--- config.mk ---
export PLATFORM = asap7
export DESIGN_NAME = trap_controller
export DESIGN_NICKNAME = d
export VERILOG_FILES = /design/src/rtl/trap_controller.sv
export SDC_FILE = /design/constraint.sdc
export NUM_CORES = 1
export LEC_CHECK = 0
export BUFFER_PORTS_ARGS = -buffer_cell BUFx3_ASAP7_75t_R
export CELL_PAD_IN_SITES_DETAIL_PLACEMENT = 0
export CELL_PAD_IN_SITES_GLOBAL_PLACEMENT = 1
export CORE_MARGIN = 1
export CORE_UTILIZATION = 45
export CORNER = TC
export DETAILED_ROUTE_END_ITERATION = 10
export GPL_ROUTABILITY_DRIVEN = 0
export PLACE_DENSITY_LB_ADDON = 0.1
export SLEW_MARGIN = 15
export SYNTH_ARGS = -nofsm -noshare
export SYNTH_HDL_FRONTEND = slang
export SYNTH_SLANG_ARGS = --single-unit
--- constraint.sdc ---
# times in ps, capacitances in fF
create_clock -name I_clk -period 631 [get_ports I_clk]
set_input_delay 0 -clock I_clk [delete_from_list [all_inputs] [get_ports I_clk]]
set_output_delay 0 -clock I_clk [all_outputs]
set_load 10 [all_outputs]
--- src/rtl/trap_controller.sv ---
// trap_controller
// Machine-mode trap sequencer for a single-issue pipeline. Samples the decode
// events and level interrupts while running, records mepc/mcause and the
// interrupt-enable stack on entry, and steers the next-PC mux for exactly
// one TRAP or RET cycle (longer while the pipeline is stalled).
module trap_controller #(
   parameter logic [31:0] RESET_MTVEC = 32'h0000_0100
) (
   input  logic        I_clk,
   input  logic        I_rst_n,
   input  logic        I_stall,
   input  logic [31:0] I_pc,
   input  logic        I_illegal,
   input  logic        I_ebreak,
   input  logic        I_ecall,
   input  logic        I_mret,
   input  logic        I_irq_ext,
   input  logic        I_irq_timer,
   input  logic        I_csr_we,
   input  logic [11:0] I_csr_addr,
   input  logic [31:0] I_csr_wdata,
   output logic [31:0] O_csr_rdata,
   output logic        O_exception,
   output logic        O_privsel,
   output logic [31:0] O_mevect,
   output logic [31:0] O_mepc,
   output logic        O_flush
);

   localparam logic [11:0] CSR_MSTATUS = 12'h300;
   localparam logic [11:0] CSR_MIE     = 12'h304;
   localparam logic [11:0] CSR_MTVEC   = 12'h305;
   localparam logic [11:0] CSR_MEPC    = 12'h341;
   localparam logic [11:0] CSR_MCAUSE  = 12'h342;

   localparam logic [31:0] CAUSE_ILLEGAL = 32'd2;
   localparam logic [31:0] CAUSE_EBREAK  = 32'd3;
   localparam logic [31:0] CAUSE_ECALL   = 32'd11;
   localparam logic [31:0] CAUSE_IRQ_EXT = 32'h8000_000B;
   localparam logic [31:0] CAUSE_IRQ_TMR = 32'h8000_0007;

   typedef enum logic [1:0] {
      ST_RUN  = 2'd0,
      ST_TRAP = 2'd1,
      ST_RET  = 2'd2
   } state_e;

   state_e      state_q, state_d;
   logic        mstatus_mie_q, mstatus_mie_d;
   logic        mstatus_mpie_q, mstatus_mpie_d;
   logic        mie_meie_q, mie_meie_d;
   logic        mie_mtie_q, mie_mtie_d;
   logic [31:0] mtvec_q, mtvec_d;
   logic [31:0] mepc_q, mepc_d;
   logic [31:0] mcause_q, mcause_d;
   logic        exception_q, exception_d;
   logic        privsel_q, privsel_d;
   logic        flush_q, flush_d;

   logic        sample_s;
   logic        irq_ext_en_s;
   logic        irq_tmr_en_s;
   logic        trap_take_s;
   logic        mret_take_s;
   logic [31:0] cause_s;
   logic        csr_wr_s;

   // Events only count in RUN on an unstalled cycle; interrupts also need both enables.
   assign sample_s     = (state_q == ST_RUN) && !I_stall;
   assign irq_ext_en_s = I_irq_ext   && mstatus_mie_q && mie_meie_q;
   assign irq_tmr_en_s = I_irq_timer && mstatus_mie_q && mie_mtie_q;

   // Priority resolution of the sampled decode events and interrupts.
   always_comb begin
      trap_take_s = 1'b0;
      mret_take_s = 1'b0;
      cause_s     = 32'd0;
      if (sample_s) begin
         if (I_illegal) begin
            trap_take_s = 1'b1;
            cause_s     = CAUSE_ILLEGAL;
         end else if (I_ebreak) begin
            trap_take_s = 1'b1;
            cause_s     = CAUSE_EBREAK;
         end else if (I_ecall) begin
            trap_take_s = 1'b1;
            cause_s     = CAUSE_ECALL;
         end else if (I_mret) begin
            mret_take_s = 1'b1;
         end else if (irq_ext_en_s) begin
            trap_take_s = 1'b1;
            cause_s     = CAUSE_IRQ_EXT;
         end else if (irq_tmr_en_s) begin
            trap_take_s = 1'b1;
            cause_s     = CAUSE_IRQ_TMR;
         end else begin
            trap_take_s = 1'b0;
         end
      end else begin
         trap_take_s = 1'b0;
      end
   end

   // A software CSR write loses to any trap or mret accepted in the same cycle.
   assign csr_wr_s = sample_s && I_csr_we && !trap_take_s && !mret_take_s;

   // Next-state logic for the sequencer FSM.
   always_comb begin
      state_d = state_q;
      case (state_q)
         ST_RUN: begin
            if (trap_take_s) begin
               state_d = ST_TRAP;
            end else if (mret_take_s) begin
               state_d = ST_RET;
            end else begin
               state_d = ST_RUN;
            end
         end
         ST_TRAP: begin
            if (!I_stall) begin
               state_d = ST_RUN;
            end else begin
               state_d = ST_TRAP;
            end
         end
         ST_RET: begin
            if (!I_stall) begin
               state_d = ST_RUN;
            end else begin
               state_d = ST_RET;
            end
         end
         default: state_d = ST_RUN;
      endcase
   end

   // Next-state logic for the CSR file: trap entry, mret unwind, or software write.
   always_comb begin
      mstatus_mie_d  = mstatus_mie_q;
      mstatus_mpie_d = mstatus_mpie_q;
      mie_meie_d     = mie_meie_q;
      mie_mtie_d     = mie_mtie_q;
      mtvec_d        = mtvec_q;
      mepc_d         = mepc_q;
      mcause_d       = mcause_q;
      if (trap_take_s) begin
         mepc_d         = I_pc;
         mcause_d       = cause_s;
         mstatus_mpie_d = mstatus_mie_q;
         mstatus_mie_d  = 1'b0;
      end else if (mret_take_s) begin
         mstatus_mie_d  = mstatus_mpie_q;
         mstatus_mpie_d = 1'b1;
      end else if (csr_wr_s) begin
         case (I_csr_addr)
            CSR_MSTATUS: begin
               mstatus_mie_d  = I_csr_wdata[3];
               mstatus_mpie_d = I_csr_wdata[7];
            end
            CSR_MIE: begin
               mie_mtie_d = I_csr_wdata[7];
               mie_meie_d = I_csr_wdata[11];
            end
            CSR_MTVEC:  mtvec_d  = {I_csr_wdata[31:2], 2'b00};
            CSR_MEPC:   mepc_d   = {I_csr_wdata[31:2], 2'b00};
            CSR_MCAUSE: mcause_d = I_csr_wdata;
            default:    mcause_d = mcause_q;
         endcase
      end else begin
         mcause_d = mcause_q;
      end
   end

   // Mux-select outputs are decoded from the next state so they come straight from flops.
   always_comb begin
      exception_d = (state_d == ST_TRAP);
      privsel_d   = (state_d == ST_RET);
      flush_d     = (state_d != ST_RUN);
   end

   // State, CSR and output registers; reset aborts any TRAP/RET in progress.
   always_ff @(posedge I_clk or negedge I_rst_n) begin
      if (!I_rst_n) begin
         state_q        <= ST_RUN;
         mstatus_mie_q  <= 1'b0;
         mstatus_mpie_q <= 1'b0;
         mie_meie_q     <= 1'b0;
         mie_mtie_q     <= 1'b0;
         mtvec_q        <= RESET_MTVEC;
         mepc_q         <= 32'd0;
         mcause_q       <= 32'd0;
         exception_q    <= 1'b0;
         privsel_q      <= 1'b0;
         flush_q        <= 1'b0;
      end else begin
         state_q        <= state_d;
         mstatus_mie_q  <= mstatus_mie_d;
         mstatus_mpie_q <= mstatus_mpie_d;
         mie_meie_q     <= mie_meie_d;
         mie_mtie_q     <= mie_mtie_d;
         mtvec_q        <= mtvec_d;
         mepc_q         <= mepc_d;
         mcause_q       <= mcause_d;
         exception_q    <= exception_d;
         privsel_q      <= privsel_d;
         flush_q        <= flush_d;
      end
   end

   // Combinational CSR read port; unmapped addresses read as zero.
   always_comb begin
      O_csr_rdata = 32'd0;
      case (I_csr_addr)
         CSR_MSTATUS: O_csr_rdata = {24'd0, mstatus_mpie_q, 3'd0, mstatus_mie_q, 3'd0};
         CSR_MIE:     O_csr_rdata = {20'd0, mie_meie_q, 3'd0, mie_mtie_q, 7'd0};
         CSR_MTVEC:   O_csr_rdata = mtvec_q;
         CSR_MEPC:    O_csr_rdata = mepc_q;
         CSR_MCAUSE:  O_csr_rdata = mcause_q;
         default:     O_csr_rdata = 32'd0;
      endcase
   end

   assign O_exception = exception_q;
   assign O_privsel   = privsel_q;
   assign O_flush     = flush_q;
   assign O_mevect    = mtvec_q;
   assign O_mepc      = mepc_q;

endmodule

--- asap7_excerpts/config.mk ---
# Some lines of asap7/config.mk
# A value set with ?= is a default, which the design's own settings replace.
export DONT_USE_CELLS          = *x1p*_ASAP7* *xp*_ASAP7*
export DONT_USE_CELLS          += SDF* ICG*
export IO_PLACER_H             ?= M4
export IO_PLACER_V             ?= M5
export PLACE_DENSITY ?= 0.60
export MIN_ROUTING_LAYER       ?= M2
export MIN_CLK_ROUTING_LAYER   ?= M4
export MAX_ROUTING_LAYER       ?= M7
--- asap7_excerpts/tech.lef ---
# Some lines of asap7/lef/asap7_tech_1x_201209.lef
LAYER M2
  TYPE ROUTING ;
  DIRECTION HORIZONTAL ;
  WIDTH 0.018 ;
  PITCH 0.045 0.036 ;
END M2
LAYER M3
  TYPE ROUTING ;
  DIRECTION VERTICAL ;
  PITCH 0.036 ;
  WIDTH 0.018 ;
END M3
LAYER M4
  TYPE ROUTING ;
  DIRECTION HORIZONTAL ;
  PITCH 0.048 ;
  WIDTH 0.024 ;
END M4
LAYER M5
  TYPE ROUTING ;
  DIRECTION VERTICAL ;
  PITCH 0.048 ;
  WIDTH 0.024 ;
END M5
LAYER M6
  TYPE ROUTING ;
  DIRECTION HORIZONTAL ;
  PITCH 0.064 ;
  WIDTH 0.032 ;
END M6
LAYER M7
  TYPE ROUTING ;
  DIRECTION VERTICAL ;
  PITCH 0.064 ;
  WIDTH 0.032 ;
  TYPE ROUTING ;
  DIRECTION VERTICAL ;
END M7
# Some lines of asap7/lef/asap7sc7p5t_28_R_1x_220121a.lef
SITE asap7sc7p5t
  CLASS CORE ;
  SIZE 0.054 BY 0.270 ;
END asap7sc7p5t
--- asap7_excerpts/setRC.tcl ---
# Some lines of asap7/setRC.tcl
# kohm/um and fF/um, for estimates until the routed wires are extracted.
set_layer_rc -layer M2 -resistance 4.62311E-02 -capacitance 1.84542E-01
set_layer_rc -layer M3 -resistance 3.63251E-02 -capacitance 1.53955E-01
set_layer_rc -layer M4 -resistance 2.03083E-02 -capacitance 1.89434E-01
set_layer_rc -layer M5 -resistance 1.93005E-02 -capacitance 1.71593E-01
set_layer_rc -layer M6 -resistance 1.18619E-02 -capacitance 1.76146E-01
set_layer_rc -layer M7 -resistance 1.25311E-02 -capacitance 1.47030E-01
set_wire_rc -signal -resistance 3.23151E-02 -capacitance 1.73323E-01
set_wire_rc -clock -resistance 5.13971E-02 -capacitance 1.44549E-01
--- asap7_excerpts/cells.lib ---
/* Excerpt of the cell library that the flow read, with its values unchanged. It holds, for a
   selection of cell families, the type with the most total area after synthesis of run 1. It also
   covers part of the worst setup path after layout of run 1. Delay tables are given for some arcs
   of that path, cut to the rows and columns near its slews and loads. Where several tables fit an
   arc's edges, the slowest sets its delay; tables that set no delay on this path are left out.
   Units and nominal conditions, the same in each file, are given once. Everything else is left out.
   */
/* asap7/lib/NLDM/asap7sc7p5t_AO_RVT_TT_nldm_211120.lib.gz */
library (asap7sc7p5t_AO_RVT_TT_nldm_211120) {
  delay_model : table_lookup;
  capacitive_load_unit (1,ff);
  leakage_power_unit : "1pW";
  time_unit : "1ps";
  voltage_unit : "1V";
  nom_temperature : 25;
  nom_voltage : 0.7;
  operating_conditions (PVT_0P7V_25C) {
    process : 1;
    temperature : 25;
    voltage : 0.7;
  }
  lu_table_template (delay_template_7x7_x1) {
    variable_1 : input_net_transition;
    variable_2 : total_output_net_capacitance;
  }
  cell (AOI22x1_ASAP7_75t_R) {
    area : 0.1458;
    pin (Y) {
      direction : output;
      function : "(!A1 * !B1) + (!A1 * !B2) + (!A2 * !B1) + (!A2 * !B2)";
      max_capacitance : 46.08;
      timing () {
        related_pin : "B1";
        timing_sense : negative_unate;
        timing_type : combinational;
        when : "(!A1 * A2 * B2)";
        cell_rise (delay_template_7x7_x1) {
          index_1 ("5, 10");
          index_2 ("0.72, 1.44");
          values ( \
            "12.5369, 15.367", \
            "13.9653, 16.807" \
          );
        }
      }
    }
    pin (A1) {
      direction : input;
      capacitance : 1.07125;
    }
    pin (A2) {
      direction : input;
      capacitance : 1.20547;
    }
    pin (B1) {
      direction : input;
      capacitance : 0.977455;
    }
    pin (B2) {
      direction : input;
      capacitance : 1.12135;
    }
  }
}
/* asap7/lib/NLDM/asap7sc7p5t_INVBUF_RVT_TT_nldm_220122.lib.gz */
library (asap7sc7p5t_INVBUF_RVT_TT_nldm_211120) {
  lu_table_template (delay_template_7x7_x1) {
    variable_1 : input_net_transition;
    variable_2 : total_output_net_capacitance;
  }
  cell (BUFx2_ASAP7_75t_R) {
    area : 0.0729;
    pin (Y) {
      direction : output;
      function : "A";
      max_capacitance : 92.16;
      timing () {
        related_pin : "A";
        timing_sense : positive_unate;
        timing_type : combinational;
        cell_rise (delay_template_7x7_x1) {
          index_1 ("10, 20, 40");
          index_2 ("1.44, 2.88");
          values ( \
            "18.9382, 22.2233", \
            "22.2077, 25.515", \
            "27.6291, 31.04" \
          );
        }
      }
    }
    pin (A) {
      direction : input;
      capacitance : 0.534279;
    }
  }
  cell (INVx1_ASAP7_75t_R) {
    area : 0.04374;
    leakage_power () {
      value : 51.1588;
    }
    pin (Y) {
      direction : output;
      function : "!A";
      max_capacitance : 46.08;
    }
    pin (A) {
      direction : input;
      capacitance : 0.619928;
    }
  }
  cell (INVx4_ASAP7_75t_R) {
    area : 0.08748;
    pin (Y) {
      direction : output;
      function : "!A";
      max_capacitance : 184.32;
      timing () {
        related_pin : "A";
        timing_sense : negative_unate;
        timing_type : combinational;
        cell_fall (delay_template_7x7_x1) {
          index_1 ("40, 80, 160");
          index_2 ("2.88, 5.76");
          values ( \
            "12.6876, 17.405", \
            "16.5167, 23.0462", \
            "21.3209, 30.2569" \
          );
        }
      }
    }
    pin (A) {
      direction : input;
      capacitance : 2.33645;
    }
  }
}
/* asap7/lib/NLDM/asap7sc7p5t_OA_RVT_TT_nldm_211120.lib.gz */
library (asap7sc7p5t_OA_RVT_TT_nldm_211120) {
  cell (OA31x2_ASAP7_75t_R) {
    area : 0.2187;
    leakage_power () {
      value : 191.122;
    }
    pin (Y) {
      direction : output;
      function : "(A1 * B1) + (A2 * B1) + (A3 * B1)";
      max_capacitance : 92.16;
    }
    pin (A1) {
      direction : input;
      capacitance : 0.881756;
    }
    pin (A2) {
      direction : input;
      capacitance : 0.886317;
    }
    pin (A3) {
      direction : input;
      capacitance : 1.06364;
    }
    pin (B1) {
      direction : input;
      capacitance : 0.5018;
    }
  }
}
/* asap7/lib/NLDM/asap7sc7p5t_SEQ_RVT_TT_nldm_220123.lib */
library (asap7sc7p5t_SEQ_RVT_TT_nldm_220123) {
  cell (DFFASRHQNx1_ASAP7_75t_R) {
    area : 0.37908;
    leakage_power () {
      value : 288.555;
    }
    pin (QN) {
      direction : output;
      function : "IQN";
      max_capacitance : 46.08;
    }
    pin (CLK) {
      direction : input;
      capacitance : 0.462899;
    }
    pin (D) {
      direction : input;
      capacitance : 0.561679;
    }
    pin (RESETN) {
      direction : input;
      capacitance : 0.73979;
    }
    pin (SETN) {
      direction : input;
      capacitance : 1.07945;
    }
    ff (IQN,IQNN) {
      clear : "!SETN";
      clocked_on : "CLK";
      next_state : "!D";
      preset : "!RESETN";
    }
  }
}
/* asap7/lib/NLDM/asap7sc7p5t_SIMPLE_RVT_TT_nldm_211120.lib.gz */
library (asap7sc7p5t_SIMPLE_RVT_TT_nldm_211120) {
  lu_table_template (delay_template_7x7_x1) {
    variable_1 : input_net_transition;
    variable_2 : total_output_net_capacitance;
  }
  cell (OR5x1_ASAP7_75t_R) {
    area : 0.11664;
    pin (Y) {
      direction : output;
      function : "(A) + (B) + (C) + (D) + (E)";
      max_capacitance : 46.08;
      timing () {
        related_pin : "D";
        timing_sense : positive_unate;
        timing_type : combinational;
        cell_fall (delay_template_7x7_x1) {
          index_1 ("10, 20");
          index_2 ("0.72, 1.44, 2.88");
          values ( \
            "45.8259, 50.3696, 57.6235", \
            "47.8468, 52.3726, 59.6515" \
          );
        }
      }
    }
    pin (A) {
      direction : input;
      capacitance : 0.516661;
    }
    pin (B) {
      direction : input;
      capacitance : 0.469667;
    }
    pin (C) {
      direction : input;
      capacitance : 0.468006;
    }
    pin (D) {
      direction : input;
      capacitance : 0.468636;
    }
    pin (E) {
      direction : input;
      capacitance : 0.505944;
    }
  }
}
After elaboration in Yosys (flattened, before gate mapping)
Index checks and enable logic that the tools add are counted.
{ "classes": {"n_mux": 41, "reduce_logical": 23, "addsub": 0, "n_mul": 0, "n_lt_le_gt_ge": 0, "n_bitwise": 2, "div": 0, "shifts": 0, "n_eq_ne": 10} }
{ "ops": {"columns": ["op", "n"], "rows": [
  ["32-bit two-way mux", 15],
  ["32-bit case mux with 5 select lines", 1],
  ["12-bit by 10-bit == test with 1-bit output (second input constant)", 5],
  ["1-bit two-way mux", 21],
  ["1-bit logical AND", 8],
  ["4-bit AND reduction", 2],
  ["2-bit nonzero test", 4],
  ["2-bit two-way mux", 3],
  ["2-bit case mux with 3 select lines", 1],
  ["3-bit AND reduction", 2],
  ["3-bit nonzero test", 2],
  ["2-bit by 1-bit == test with 1-bit output (second input constant)", 2],
  ["2-bit == test (second input constant)", 2],
  ["1-bit zero test", 3],
  ["2-bit zero test", 1],
  ["2-bit inequality test (second input constant)", 1],
  ["1-bit NOT", 2],
  ["2-bit AND reduction", 1]
]} }
{ "totals": {"reg_bits": 103, "ramBits": 0, "latch_bits": 0, "elab_cells": 87, "rom_bits": 0, "out_inout_bits": 99, "memories": 0} }

Longest topological paths before layout
Gate-level depths: netlist of run 1.
{ "logic_depth": {"depth_word": 15, "ltp_mapped": 8, "mapped_depth_nobuf": 5} }

Worst setup path before layout of run 1
Ideal clock, no wire load.
{ "synth_path": {"path_type": "reg2reg", "startpoint": "reg O_exception (netlist name)", "endpoint": "reg mcause_q[28]", "arrival_ps": 298.9, "t_required_ps": 611.3, "setup_slack_ps": 312.5, "synth_period_minus_slack_ps": 318.5, "stages_incl_launch_ff": 9, "path_cell_list": "DFFASRHQNx1 -> INVx4 -> OR4x1 -> BUFx6f -> OR4x1 -> BUFx6f -> BUFx6f -> NAND2x1 -> OA211x2"} }
{ "synth_rtl": {"columns": ["element", "line", "text"], "rows": [
  ["end signal: assignment", "204", "mcause_q <= mcause_d;"],
  ["end: declaration", "55", "logic [31:0] mcause_q, mcause_d;"]
]} }

Cells and area after synthesis of run 1, for the excerpt's cell types
{ "synth_cell_usage": {"columns": ["lib_cell", "n", "area_um2"], "rows": [
  ["DFFASRHQNx1", 101, 38.287],
  ["OA31x2", 27, 5.905],
  ["INVx1", 104, 4.549],
  ["BUFx2", 36, 2.624],
  ["OR5x1", 8, 0.933],
  ["AOI22x1", 3, 0.437],
  ["INVx4", 1, 0.087],
  ["other types (31)", 349, 36.785],
  ["all cells", 629, 89.609]
]} }

Slew, load and delay along the final worst setup path of run 1
With extracted wires. A load is pins plus wire; the timer also models wire resistance, so a delay can differ from the table's value at that load.
{ "layout_launch": {"path_type": "reg2reg", "launch_clock_arrival_ps": 67.2} }
{ "layout_path_arcs": {"columns": ["lib_cell", "pins", "edges", "wire_delay_in_ps", "input_slew_ps", "output_load_fF", "arc_delay_ps", "out_arrival_ps"], "rows": [
  ["DFFASRHQNx1", "CLK to QN", "rise to rise", 0.0, 30.6, 6.11, 88.3, 155.5],
  ["INVx4", "A to Y", "rise to fall", 0.9, 68.0, 2.59, 14.7, 171.1],
  ["OR3x1", "C to Y", "fall to fall", 0.2, 17.4, 15.18, 79.1, 250.4],
  ["BUFx3", "A to Y", "fall to fall", 4.1, 116.3, 24.66, 66.4, 321.0],
  ["OR3x1", "C to Y", "fall to fall", 4.6, 69.6, 1.11, 40.7, 366.3],
  ["OR5x1", "D to Y", "fall to fall", 0.1, 15.5, 0.82, 47.6, 414.0],
  ["BUFx2", "A to Y", "fall to fall", 0.1, 16.9, 1.09, 22.0, 436.0],
  ["AOI22x1", "B1 to Y", "fall to rise", 0.1, 8.5, 0.61, 13.1, 449.2],
  ["BUFx2", "A to Y", "rise to rise", 0.0, 22.1, 0.63, 20.9, 470.2]
]} }
{ "layout_capture": {"arrival_ps": 470.2, "t_required_ps": 680.9, "setup_slack_ps": 210.7} }

==> run summary, run 1 <==
The first global-routing pass estimated 4040 µm of wire. Buffers inserted to repair hold after CTS numbered 199. The mapped netlist covers 89.6 µm².

The die width is 16.1 µm. Hold is met by 0.625 ps. In this run, post-CTS repair resized a total of 0 instances. The maximum count of clock buffers along a single path is 2. The starting utilization of the core area is 0.464. In the synthesized netlist the dominant register cell turns out to be DFFASRHQNx1.

The fraction of registers with async set or reset after synthesis came out at 1.00. The DRC violation total after the first TritonRoute iteration is 171. After synthesis, the netlist uses 38 different library cells. Setup violations remaining at the end of the flow were counted as 0. The final worst setup slack is 211 ps. The tree built by TritonCTS fans out to 101 sinks. Once the clock tree was built, the setup fixing pass inserted 0 buffers.

Compared with the post-synthesis result, the final layout area differs by 42.6%. The min-delay analysis places its worst path in the category in2async. The fraction of final layout cells with drive strength greater than 1 came out at 0.542. The routed wirelength normalized by instance count is 2.17 µm.

Pin placement for this block handled 185 I/O pins. The internal reg-to-reg setup slack came out at 211 ps. The remaining global-route overflow came out at 0.

The area share of the largest cell type after synthesis is 0.427. The largest fanout on the critical path came out at 26. The leakage power total came out at 110 nW.

The total iterations of the first detailed-routing run is 4. In the finished design, the share of the clock period the worst path needs comes to 0.666. The later-pin clock latency in the skew report is 67 ps.

The final routed DRC violation total is 0. Setup repair after global routing left no endpoint under its margin. TritonCTS built the clock tree. The cell area after placement is 109 µm². The mean number of vias per cell came out at 6.83. Detailed placement ended at an HPWL of 1600 µm.

In the final timing run, aggregate negative setup slack is 0 ps. STA classifies the critical path startpoint as a flip-flop. The count of final max-slew check failures is 0.

0 antenna diodes ended up in the layout. Clock tree synthesis selected as its root buffer the cell BUFx4. The total area of multi-input combinational cells is 42.0 µm².

The CTS buffer count came out at 9. The via count of the first global-routing pass is 7844. The number of nets in the finished design came out at 1190. The height of the die came out at 16.1 µm.

The number of instances in the synthesized netlist came out at 629. The power per standard cell area is 3830 nW/µm². The die footprint came out at 260 µm². Following the worst setup path forward leads to its endpoint at mcause_q[2].

In the final layout, flip-flops and latches occupy 38.3 µm². The flow ran to the end, and the final reports show no timing, DRC or antenna violations. The launch point of the critical path is O_exception. The fraction of the yosys area taken by sequential cells came out at 0.427. Once layout is done, the placed cells without fillers occupy 128 µm². For the worst setup path, the data arrival time is 470 ps. Entering global routing, the biggest net connects 63 pins. The critical path is of the reg2reg type. By area the synthesized netlist is led by DFFASRHQNx1 (43%), OA31x2 (6.6%), OA222x2 (5.5%). The achievable clock frequency came out at 2.38 GHz. The count of final hold-check violations is 0. Averaged over all synthesized cells, the footprint is 0.142 µm². After filler insertion, the fill cell instance count of the layout stands at 1055. The global-route usage over all layers came out at 0.121. The number of levels in the clock H-tree is 3. The core area came out at 193 µm². The worst-case vdd ir drop is 1330 µV. Wires add up to 2620 µm. Summed over all instances, the cell type with the most area after synthesis is DFFASRHQNx1.

The clock slew seen by the registers of the worst setup and hold paths is 31 ps. The worst pin sits at a relative slew slack of 0.213. The synthesized design contains 101 register bits. The pre-CTS setup slack came out at 250 ps.

The cell depth of the worst flop-to-flop path came out at 8. The warning count from the yosys run is 1. The worst register-to-register path begins at O_exception. The pin slew with the least headroom to its limit is 252 ps. Data on the critical path is required at its endpoint by 681 ps.

STA classifies the critical path endpoint as a flip-flop. The count of maximum capacitance violations is 0. The count of nets left with antenna violations once routing finished came out at 0. The via count of the routed design is 8269. The minimum clock period after layout is 420 ps. The capture point of the worst reg-to-reg path is mcause_q[2]. The number of placement rows came out at 51.

The number of buffer cells added on primary ports is 182. The worst setup skew after layout came out at 5.48 ps.
critical path: stages, from the launching register on:
cell and delay, ps:
DFFASRHQNx1 88, INVx4 15, OR3x1 79, BUFx3 66
OR3x1 41, OR5x1 48, BUFx2 22, AOI22x1 13
BUFx2 21
cells by family (layout without fill, tap and decap cells):
kind of cell / Yosys count / count (layout) / share of synthesized area
AO/OA/AOI/OAI: 186 / 186 / 0.281
XOR/XNOR: 1 / 1 / 0.00179
buffers and inverters: 157 / 536 / 0.103
flip-flops: 101 / 101 / 0.427
other: 2 / 103 / 0.000976
AND/OR/NAND/NOR: 182 / 182 / 0.187
cell type report:
cell class                      count  share of cell area
Tie cell                          103              0.0353
Tap cell                          102              0.0233
Clock buffer                       12             0.00993
Sequential cell                   101               0.300
Timing Repair Buffer              413               0.261
Inverter                          107              0.0372
Multi-Input combinational cell    369               0.329
Clock inverter                      4             0.00445
report_power, final:
group / internal [mW] / switching [mW] / leakage [nW]
Combinational: 0.0854 / 0.121 / 92.2
Clock: 0.0390 / 0.0664 / 1.94
Sequential: 0.156 / 0.0209 / 16.0
how the worst min path moves through the flow:
stage | start | endpoint
global route | I_rst_n | mcause_q[28]
global placement | I_rst_n | O_mevect[25]
floorplan | I_rst_n | O_mevect[8]
CTS | I_pc[2] | O_mepc[2]
finish | I_rst_n | mcause_q[28]
detailed placement | I_rst_n | O_mepc[25]
cells in the mapped netlist, types with 3 or more instances:
| master | number |
|---|---|
| BUFx3 | 7 |
| AOI22x1 | 3 |
| OR3x1 | 38 |
| AND4x1 | 3 |
| OA31x2 | 27 |
| OR2x2 | 7 |
| OA21x2 | 37 |
| NAND2x1 | 39 |
| OA22x2 | 7 |
| AO21x1 | 36 |
| AND3x1 | 10 |
| OAI22x1 | 8 |
| OR5x1 | 8 |
| BUFx2 | 36 |
| BUFx6f | 3 |
| OR4x1 | 9 |
| DFFASRHQNx1 | 101 |
| OA211x2 | 30 |
| NOR3x1 | 4 |
| INVx1 | 104 |
| NOR2x1 | 32 |
| OA222x2 | 28 |
| AND2x2 | 30 |
metrics by stage:
step	util	std cells	power, mW
floorplan	-	730	0.309
global placement	0.565	972	0.363
detailed placement	0.565	972	0.364
CTS	0.650	1187	0.487
global route	0.661	1211	0.503
finish	0.661	1211	0.489
state kept, by name (all words and copies together) (netlist names):
name	count
mie_mtie_q	1
O_mepc	32
mie_meie_q	1
O_flush	1
O_exception	1
mstatus_mpie_q	1
O_privsel	1
mcause_q	32
O_mevect	30
mstatus_mie_q	1
cells in the final DEF, fill, tap and decap left out, types with 2 or more instances in the layout:
master	instances
BUFx4	9
TIELOx1	2
BUFx6f	7
OA211x2	30
NAND2x1	39
NOR3x1	4
AOI22x1	3
OR2x2	7
OA22x2	7
AOI211x1	2
OA21x2	37
AND2x2	30
BUFx2	219
AO21x2	2
AO21x1	36
OA222x2	28
OR3x1	38
OAI22x1	8
AO22x1	2
OR4x1	9
AND3x1	10
NOR2x1	32
DFFASRHQNx1	101
AND4x1	3
BUFx3	189
TIEHIx1	101
OR5x1	8
AOI21x1	2
INVx2	2
INVx4	3
OA31x2	27
INVx1	104
per-layer routing:
metal	wire, µm	global-route usage	vias to the layer above
M1	-	-	3033
M2	919	0.276	4452
M3	1300	0.250	669
M4	295	0.0300	115
M5	106	0.0335	0
M6	0	0	0
M7	0	0	-
No activity file was read; power rests on OpenSTA's default activity.
==> run 2, diff against run 1 <==
CORE_UTILIZATION = 39   (was 45)
clock period = 350 ps   (was 631 ps; I/O delays follow)
==> run 2 against run 1 <==
Against the previous run:
- die area increased by 13%
- critical path depth down 2
- clock-buffer cell count decreased by 2
- sequential cell count did not move
- sequential power rose by 79%
==> run summary, run 2 (synthesized netlist as in run 1, its figures left out) <==
The largest individual stage delay along the critical path comes from the cell DFFASRHQNx1. CTS built an H-tree with a depth of 3. The via count of the routed design is 8316. On the worst path, the slowest cell contributes a delay of 88 ps. The most critical setup path has its endpoint at mcause_q[29]. The critical path data required time is 400 ps.

The count of final hold-check violations is 0. The number of buffer and inverter instances along the worst setup path is 2. The signed area change from the synthesized netlist to the final layout came out at 43.9%. The top cell types in the final layout, fill and taps aside, are BUFx2 (222), BUFx3 (196), INVx1 (104). For this run, the total global-route usage over all layers was measured as 0.107.

The most critical setup path has its startpoint at O_exception. The maximum number of pins on one net before global-route repair came out at 55. The worst-case vdd ir drop came out at 2170 µV. The routed wirelength normalized by instance count is 2.14 µm. The die footprint came out at 294 µm². The total negative slack for setup checks came out at 0 ps. The critical path in this run is classified as reg2reg. Counting buffers and inverters, the worst setup path is 6 cells deep.

The fraction of final layout cells with drive strength greater than 1 is 0.546. The cell that appears most often on the critical path is OR4x1. The run finished with clean final reports. For this run, the detailed router's first-pass iteration total came to 4. The floorplan step defined a core boundary enclosing 225 µm². The path class of the tightest hold or removal check is in2reg.

Clock tree synthesis inserted a total of 9 buffers. After legalization and detailed placement, the total HPWL measured 1730 µm. The endpoint identified for the worst register-to-register timing path is mcause_q[29]. The worst register-to-register path has a depth of 6. STA classifies the critical path startpoint as a flip-flop.

The remaining global-route overflow is 0. After the last flow step, the layout net total stands at 1201. TritonCTS built the clock tree. The worst setup skew after layout came out at 5.34 ps. The signal on the critical path passes through INVx4 -> OR4x1 -> OR4x1 -> BUFx6f -> NAND2x1 -> OA211x2.

The starting utilization of the core area is 0.399. The number of fill cells in the layout is 1257. The count of final max-slew check failures was 0.

The power per standard cell area is 6920 nW/µm². The minimum clock period after layout is 335 ps. The worst reg2reg path startpoint is O_exception. After detailed placement, the design holds a cell count of 992. The internal reg-to-reg setup slack is 15 ps. In this run the worst path has a maximum fanout of 54. Setup repair after global routing left no endpoint under its margin. The count of maximum capacitance violations came out at 0. The global-route wire length before repair is 4050 µm. The CTS root buffer is BUFx4. Summed over all cells, the static leakage comes to 111 nW.

The total area of multi-input combinational cells came out at 42.0 µm². The pin slew with the least headroom to its limit came out at 231 ps. The final worst setup slack came out at 15.0 ps. The number of placement rows came out at 55. The height of the die is 17.2 µm.

The die width came out at 17.2 µm. The via count of the first global-routing pass is 7843. In this run the remaining antenna-violating nets after routing total 0. The later-pin clock latency in the skew report came out at 68 ps.

The pre-CTS setup slack came out at 39.8 ps. The top-level I/O count came out at 185. STA classifies the critical path endpoint as a flip-flop. The post-detailed-routing wire length came out at 2640 µm. Leaving out fill and tap cells, the most frequent cell in the layout is BUFx2.

The clock slew seen by the registers of the worst setup and hold paths came out at 33 ps. The number of clock sinks came out at 101. The post-route total power came out at 892 µW. The achievable clock frequency is 2.99 GHz. The number of endpoints failing setup at the final stage is 0. The endpoint arrival time on the critical path is 385 ps.

In this design, the largest share of critical-path delay is due to simple AND/OR/NAND/NOR gates. The maximum count of clock buffers along a single path is 2. Using the TritonRoute via totals, the vias-per-cell ratio works out to 6.76. Headroom to the max-slew limit came out at 0.278. In this run the post-CTS setup repair buffer count came out at 0. In the finished design, the share of the clock period the worst path needs comes to 0.957. The final routed DRC violation total is 0. The final instance count without filler cells is 1230. In this run the tool buffered the top-level ports with 182 buffer cells. The storage element area came out at 38.3 µm². The first routing iteration left 112 violations. The repair_antennas step left the layout with diodes totalling 0.
==> run 2: changes by cell type in the layout (fill, tap and decap cells not counted), moves of 2 or more <==
cell	delta
BUFx2	+3
INVx4	-2
INVx6	+2
BUFx3	+7
INVx5	+3
==> run 2: layout make-up <==
type / count / area share
timing repair buffer: 424 / 0.265
clock buffer: 10 / 0.00848
inverter: 107 / 0.0368
clock inverter: 6 / 0.00690
tap: 110 / 0.0249
multi-input combinational: 369 / 0.326
sequential: 101 / 0.297
tie: 103 / 0.0349
==> run 2: worst min-delay path: cells and delay by family <==
kind / cells / cell delay [ps]
AND/OR/NAND/NOR: 3 / 57
AO/OA/AOI/OAI: 1 / 17
buffers and inverters: 1 / 16
==> run 2: layer usage <==
layer	routed length [µm]	GRT usage	share of wire	vias to the layer above
M3	1330	0.223	0.50	562
M4	240	0.0230	0.091	111
M6	0	0	0	0
M1	-	-	-	3055
M7	0	0	0	-
M2	977	0.244	0.37	4588
M5	93	0.0307	0.035	0
==> run 2: power breakdown <==
group,switching (mW),internal [mW],leakage (nW)
clock,0.132,0.0687,2.18
sequential,0.0368,0.280,16.0
combinational,0.218,0.157,93.0
==> run 2: worst min path at each step <==
stage / from / end / slack, ps / cells past startpoint
2_1_floorplan: I_rst_n / O_mevect[8] / -27 / 0
3_3_place_gp: I_pc[0] / O_mepc[0] / 26 / 2
3_5_place_dp: I_pc[1] / O_mepc[1] / 26 / 2
4_1_cts: I_pc[2] / O_mepc[2] / -28 / 3
5_1_grt: I_csr_addr[0] / mstatus_mpie_q / 0.8 / 5
6_report: I_csr_addr[2] / mie_meie_q / 3 / 5
==> run 2: timing repair <==
item | in CTS | in global routing
hold buffers | 203 | 19
resized for setup | 0 | 0
endpoints found under the hold margin | 149 | 14
==> run 2: stage by stage <==
stage / utilization / hold WS (ps) / cell area, µm²
detailed placement: 0.494 / 26.1 / 111
global route: 0.574 / 0.786 / 129
global placement: 0.494 / 26.2 / 111
finish: 0.574 / 2.56 / 129
CTS: 0.568 / -28.2 / 128
floorplan: - / -26.7 / 94.0
==> run 3, diff against run 2 <==
PLACE_DENSITY = 0.78   (was not set)
PLACE_DENSITY_LB_ADDON = not set   (was 0.1)
clock period = 287 ps   (was 350 ps; I/O delays follow)
==> run 3 against run 2 <==
Against the previous run:
- the run now ends with setup timing unresolved
- non-clock buffer count down 11
- clock power is 26% higher
- die area stayed put
- global-route usage is 0.055 points lower
- worst hold slack worse by 0.10 ps
- first-iteration DRC count up 22%
- power grew 23%
- clock-buffer cell count grew 3
- final area increased by 1.0%
- maximum frequency up 15%
- largest cell class unchanged
==> run summary, run 3 (synthesized netlist as in run 1, its figures left out) <==
For this run, the slowest stage of the critical path takes 74 ps. Across all register-to-register paths, the minimum setup slack is -5 ps. Global routing finished with a remaining overflow of 0. The CTS root buffer is BUFx4. Wire segments on M4 add up to 274 µm in the final route. Summing all multi-input logic gate instances after layout gives 42.9 µm². The count of final hold-check violations is 0.

The later-pin clock latency in the skew report is 68 ps. The CTS buffer count came out at 9. The worst-case vdd ir drop came out at 3600 µV. Walking the worst path, the cells encountered are INVx4 -> OR4x1 -> OR4x1 -> BUFx10 -> NAND2x1 -> OA211x2.

The via count of the routed design came out at 8206. The clock share of power is 0.230. CTS saw 101 sinks.

The global-route usage over all layers came out at 0.106. The number of cells on the worst hold path came out at 5. The run finished, with violations left. The sequential group share of total power is 0.350. Setup repair after global routing could not meet its margin everywhere. The endpoint identified for the worst register-to-register timing path is mcause_q[17]. The signed area change from the synthesized netlist to the final layout came out at 45.4%. The internal power came out at 645 µW. The cell type of the slowest stage on the worst timing path is DFFASRHQNx1.

The reported net switching power is 457 µW. The smallest clock period supported by the final layout is computed as 292 ps. After clock tree synthesis, the clock-pin slew on the worst setup and hold paths is 31 ps. The final worst-path cycle share is 1.02. The number of fill cells in the layout came out at 1225. The class of the tightest hold or removal check is in2reg.

The number of endpoints failing setup at the final stage came out at 13. The number of placement rows is 55. The antenna violation net count after detailed routing is 0. The storage element area came out at 38.3 µm². The worst setup skew after layout came out at 5.32 ps. The number of antenna cells inserted came out at 0. The maximum number of pins on one net before global-route repair came out at 49. The final worst setup slack is -5.44 ps. In this run the count of I/O pins placed on the die edge is 185. The height of the die is 17.2 µm. The final routed DRC violation total is 0. The minimum hold slack is 2.45 ps.

The post-route total power came out at 1.10 mW. The count of final max-slew check failures came out at 0. The count of maximum capacitance violations came out at 0. The power per standard cell area is 8460 nW/µm². The leading cell type in the layout, fill and taps excluded is BUFx3. The first TritonRoute pass finished after 4 iterations. The TritonCTS clock tree is built. The global-route wire length before repair came out at 4060 µm. The endpoint arrival time on the critical path is 344 ps. In this run the cell area measured after placement is 112 µm². The type of element capturing the critical path is a flip-flop. The checks that failed: setup timing. Wires add up to 2640 µm. Buffers placed on the I/O ports in this run total 182. The routed wirelength normalized by instance count is 2.17 µm.

From left edge to right edge, the die measures 17.2 µm. The pin slew with the least headroom to its limit came out at 171 ps. Based on the critical path, the design can be clocked at up to 3.42 GHz.

The combinational share of power came out at 0.420. The sum of routed wire segments on M2 is 996 µm. The pre-CTS setup slack came out at 3.72 ps. The class of the most critical setup path is reg2reg. The number of nets in the finished design is 1190. The number of levels in the clock H-tree came out at 3. The fraction of final layout cells with drive strength greater than 1 came out at 0.548. The largest fanout on the critical path is 34. The leakage power total is 116 nW. The mean number of vias per cell is 6.73. The worst hold path terminates at O_mevect[27].

For this configuration, the core starts out at a cell density of 0.399. The cell that appears most often on the critical path is OR4x1. The via count of the first global-routing pass was 7840.

The DRC violation total after the first TritonRoute iteration is 137. Detailed placement ended at an HPWL of 1760 µm. In the detailed route, the total length drawn on M3 is 1280 µm. The maximum count of clock buffers along a single path came out at 2.

The post-layout utilization of the core is 0.580. The floorplan step defined a die boundary enclosing 294 µm². The core area is 225 µm².

The relative max-transition margin came out at 0.467. In this run, placement finished with an instance count of 1002. Leaving out fill and tap cells, the most frequent cells in the layout are BUFx3 (200), BUFx2 (195), INVx1 (104).

The finished cells cover 130 µm². In this run the most critical hold path is launched from I_csr_wdata[27]. The total negative slack for setup checks is -45.2 ps. The cell depth of the worst flop-to-flop path came out at 6. The kind of start point of the critical path is a flip-flop.

In this run the worst setup path begins at O_exception. The worst reg2reg path startpoint is O_exception. The final instance count without filler cells came out at 1219.

The switching power as a share of total power is 0.415. At the worst endpoint, the required time is 338 ps.
[run 3: power by group through the flow]
stage / registers, mW / clock network, mW / logic, mW
detailed placement: 0.396 / 0 / 0.410
global route: 0.389 / 0.265 / 0.479
floorplan: 0.388 / 0 / 0.291
finish: 0.386 / 0.253 / 0.463
global placement: 0.396 / 0 / 0.409
CTS: 0.386 / 0.255 / 0.459
[run 3: how the worst max path moves through the flow]
stage,endpoint,slack [ps],depth (start not counted)
after floorplan,mcause_q[26],-28,8
after global placement,mcause_q[16],5,6
after detailed placement,mcause_q[18],4,6
after CTS,mcause_q[26],2,6
after global routing,mcause_q[27],-12,6
final,mcause_q[17],-5,6
[run 3: final cells by class]
class	count	share of cell area
Inverter	107	0.0365
Clock buffer	13	0.0121
Tap cell	110	0.0246
Sequential cell	101	0.294
Timing Repair Buffer	413	0.267
Multi-Input combinational cell	369	0.329
Clock inverter	3	0.00235
Tie cell	103	0.0346
[run 3: worst max-delay path: cells and delay by family, from the launching register on]
family	cells	cell delay, ps
compound gates	1	29
buf+inv	2	46
flops	1	74
simple gates	3	110
[run 3: timing repair]
item                                    in CTS  in global routing
endpoints found under the setup margin      11                 62
endpoints found under the hold margin      136                  5
gates cloned                                 0                  3
gates resized for setup                      1                 25
hold buffers                               189                  5
setup buffers                                1                  3
pin swaps                                    0                  3
[run 3: per-layer routing]
metal | global-route usage | part of all wire
M4 | 0.0296 | 0.10
M6 | 0 | 0
M5 | 0.0263 | 0.035
M7 | 0 | 0
M3 | 0.215 | 0.48
M2 | 0.248 | 0.38
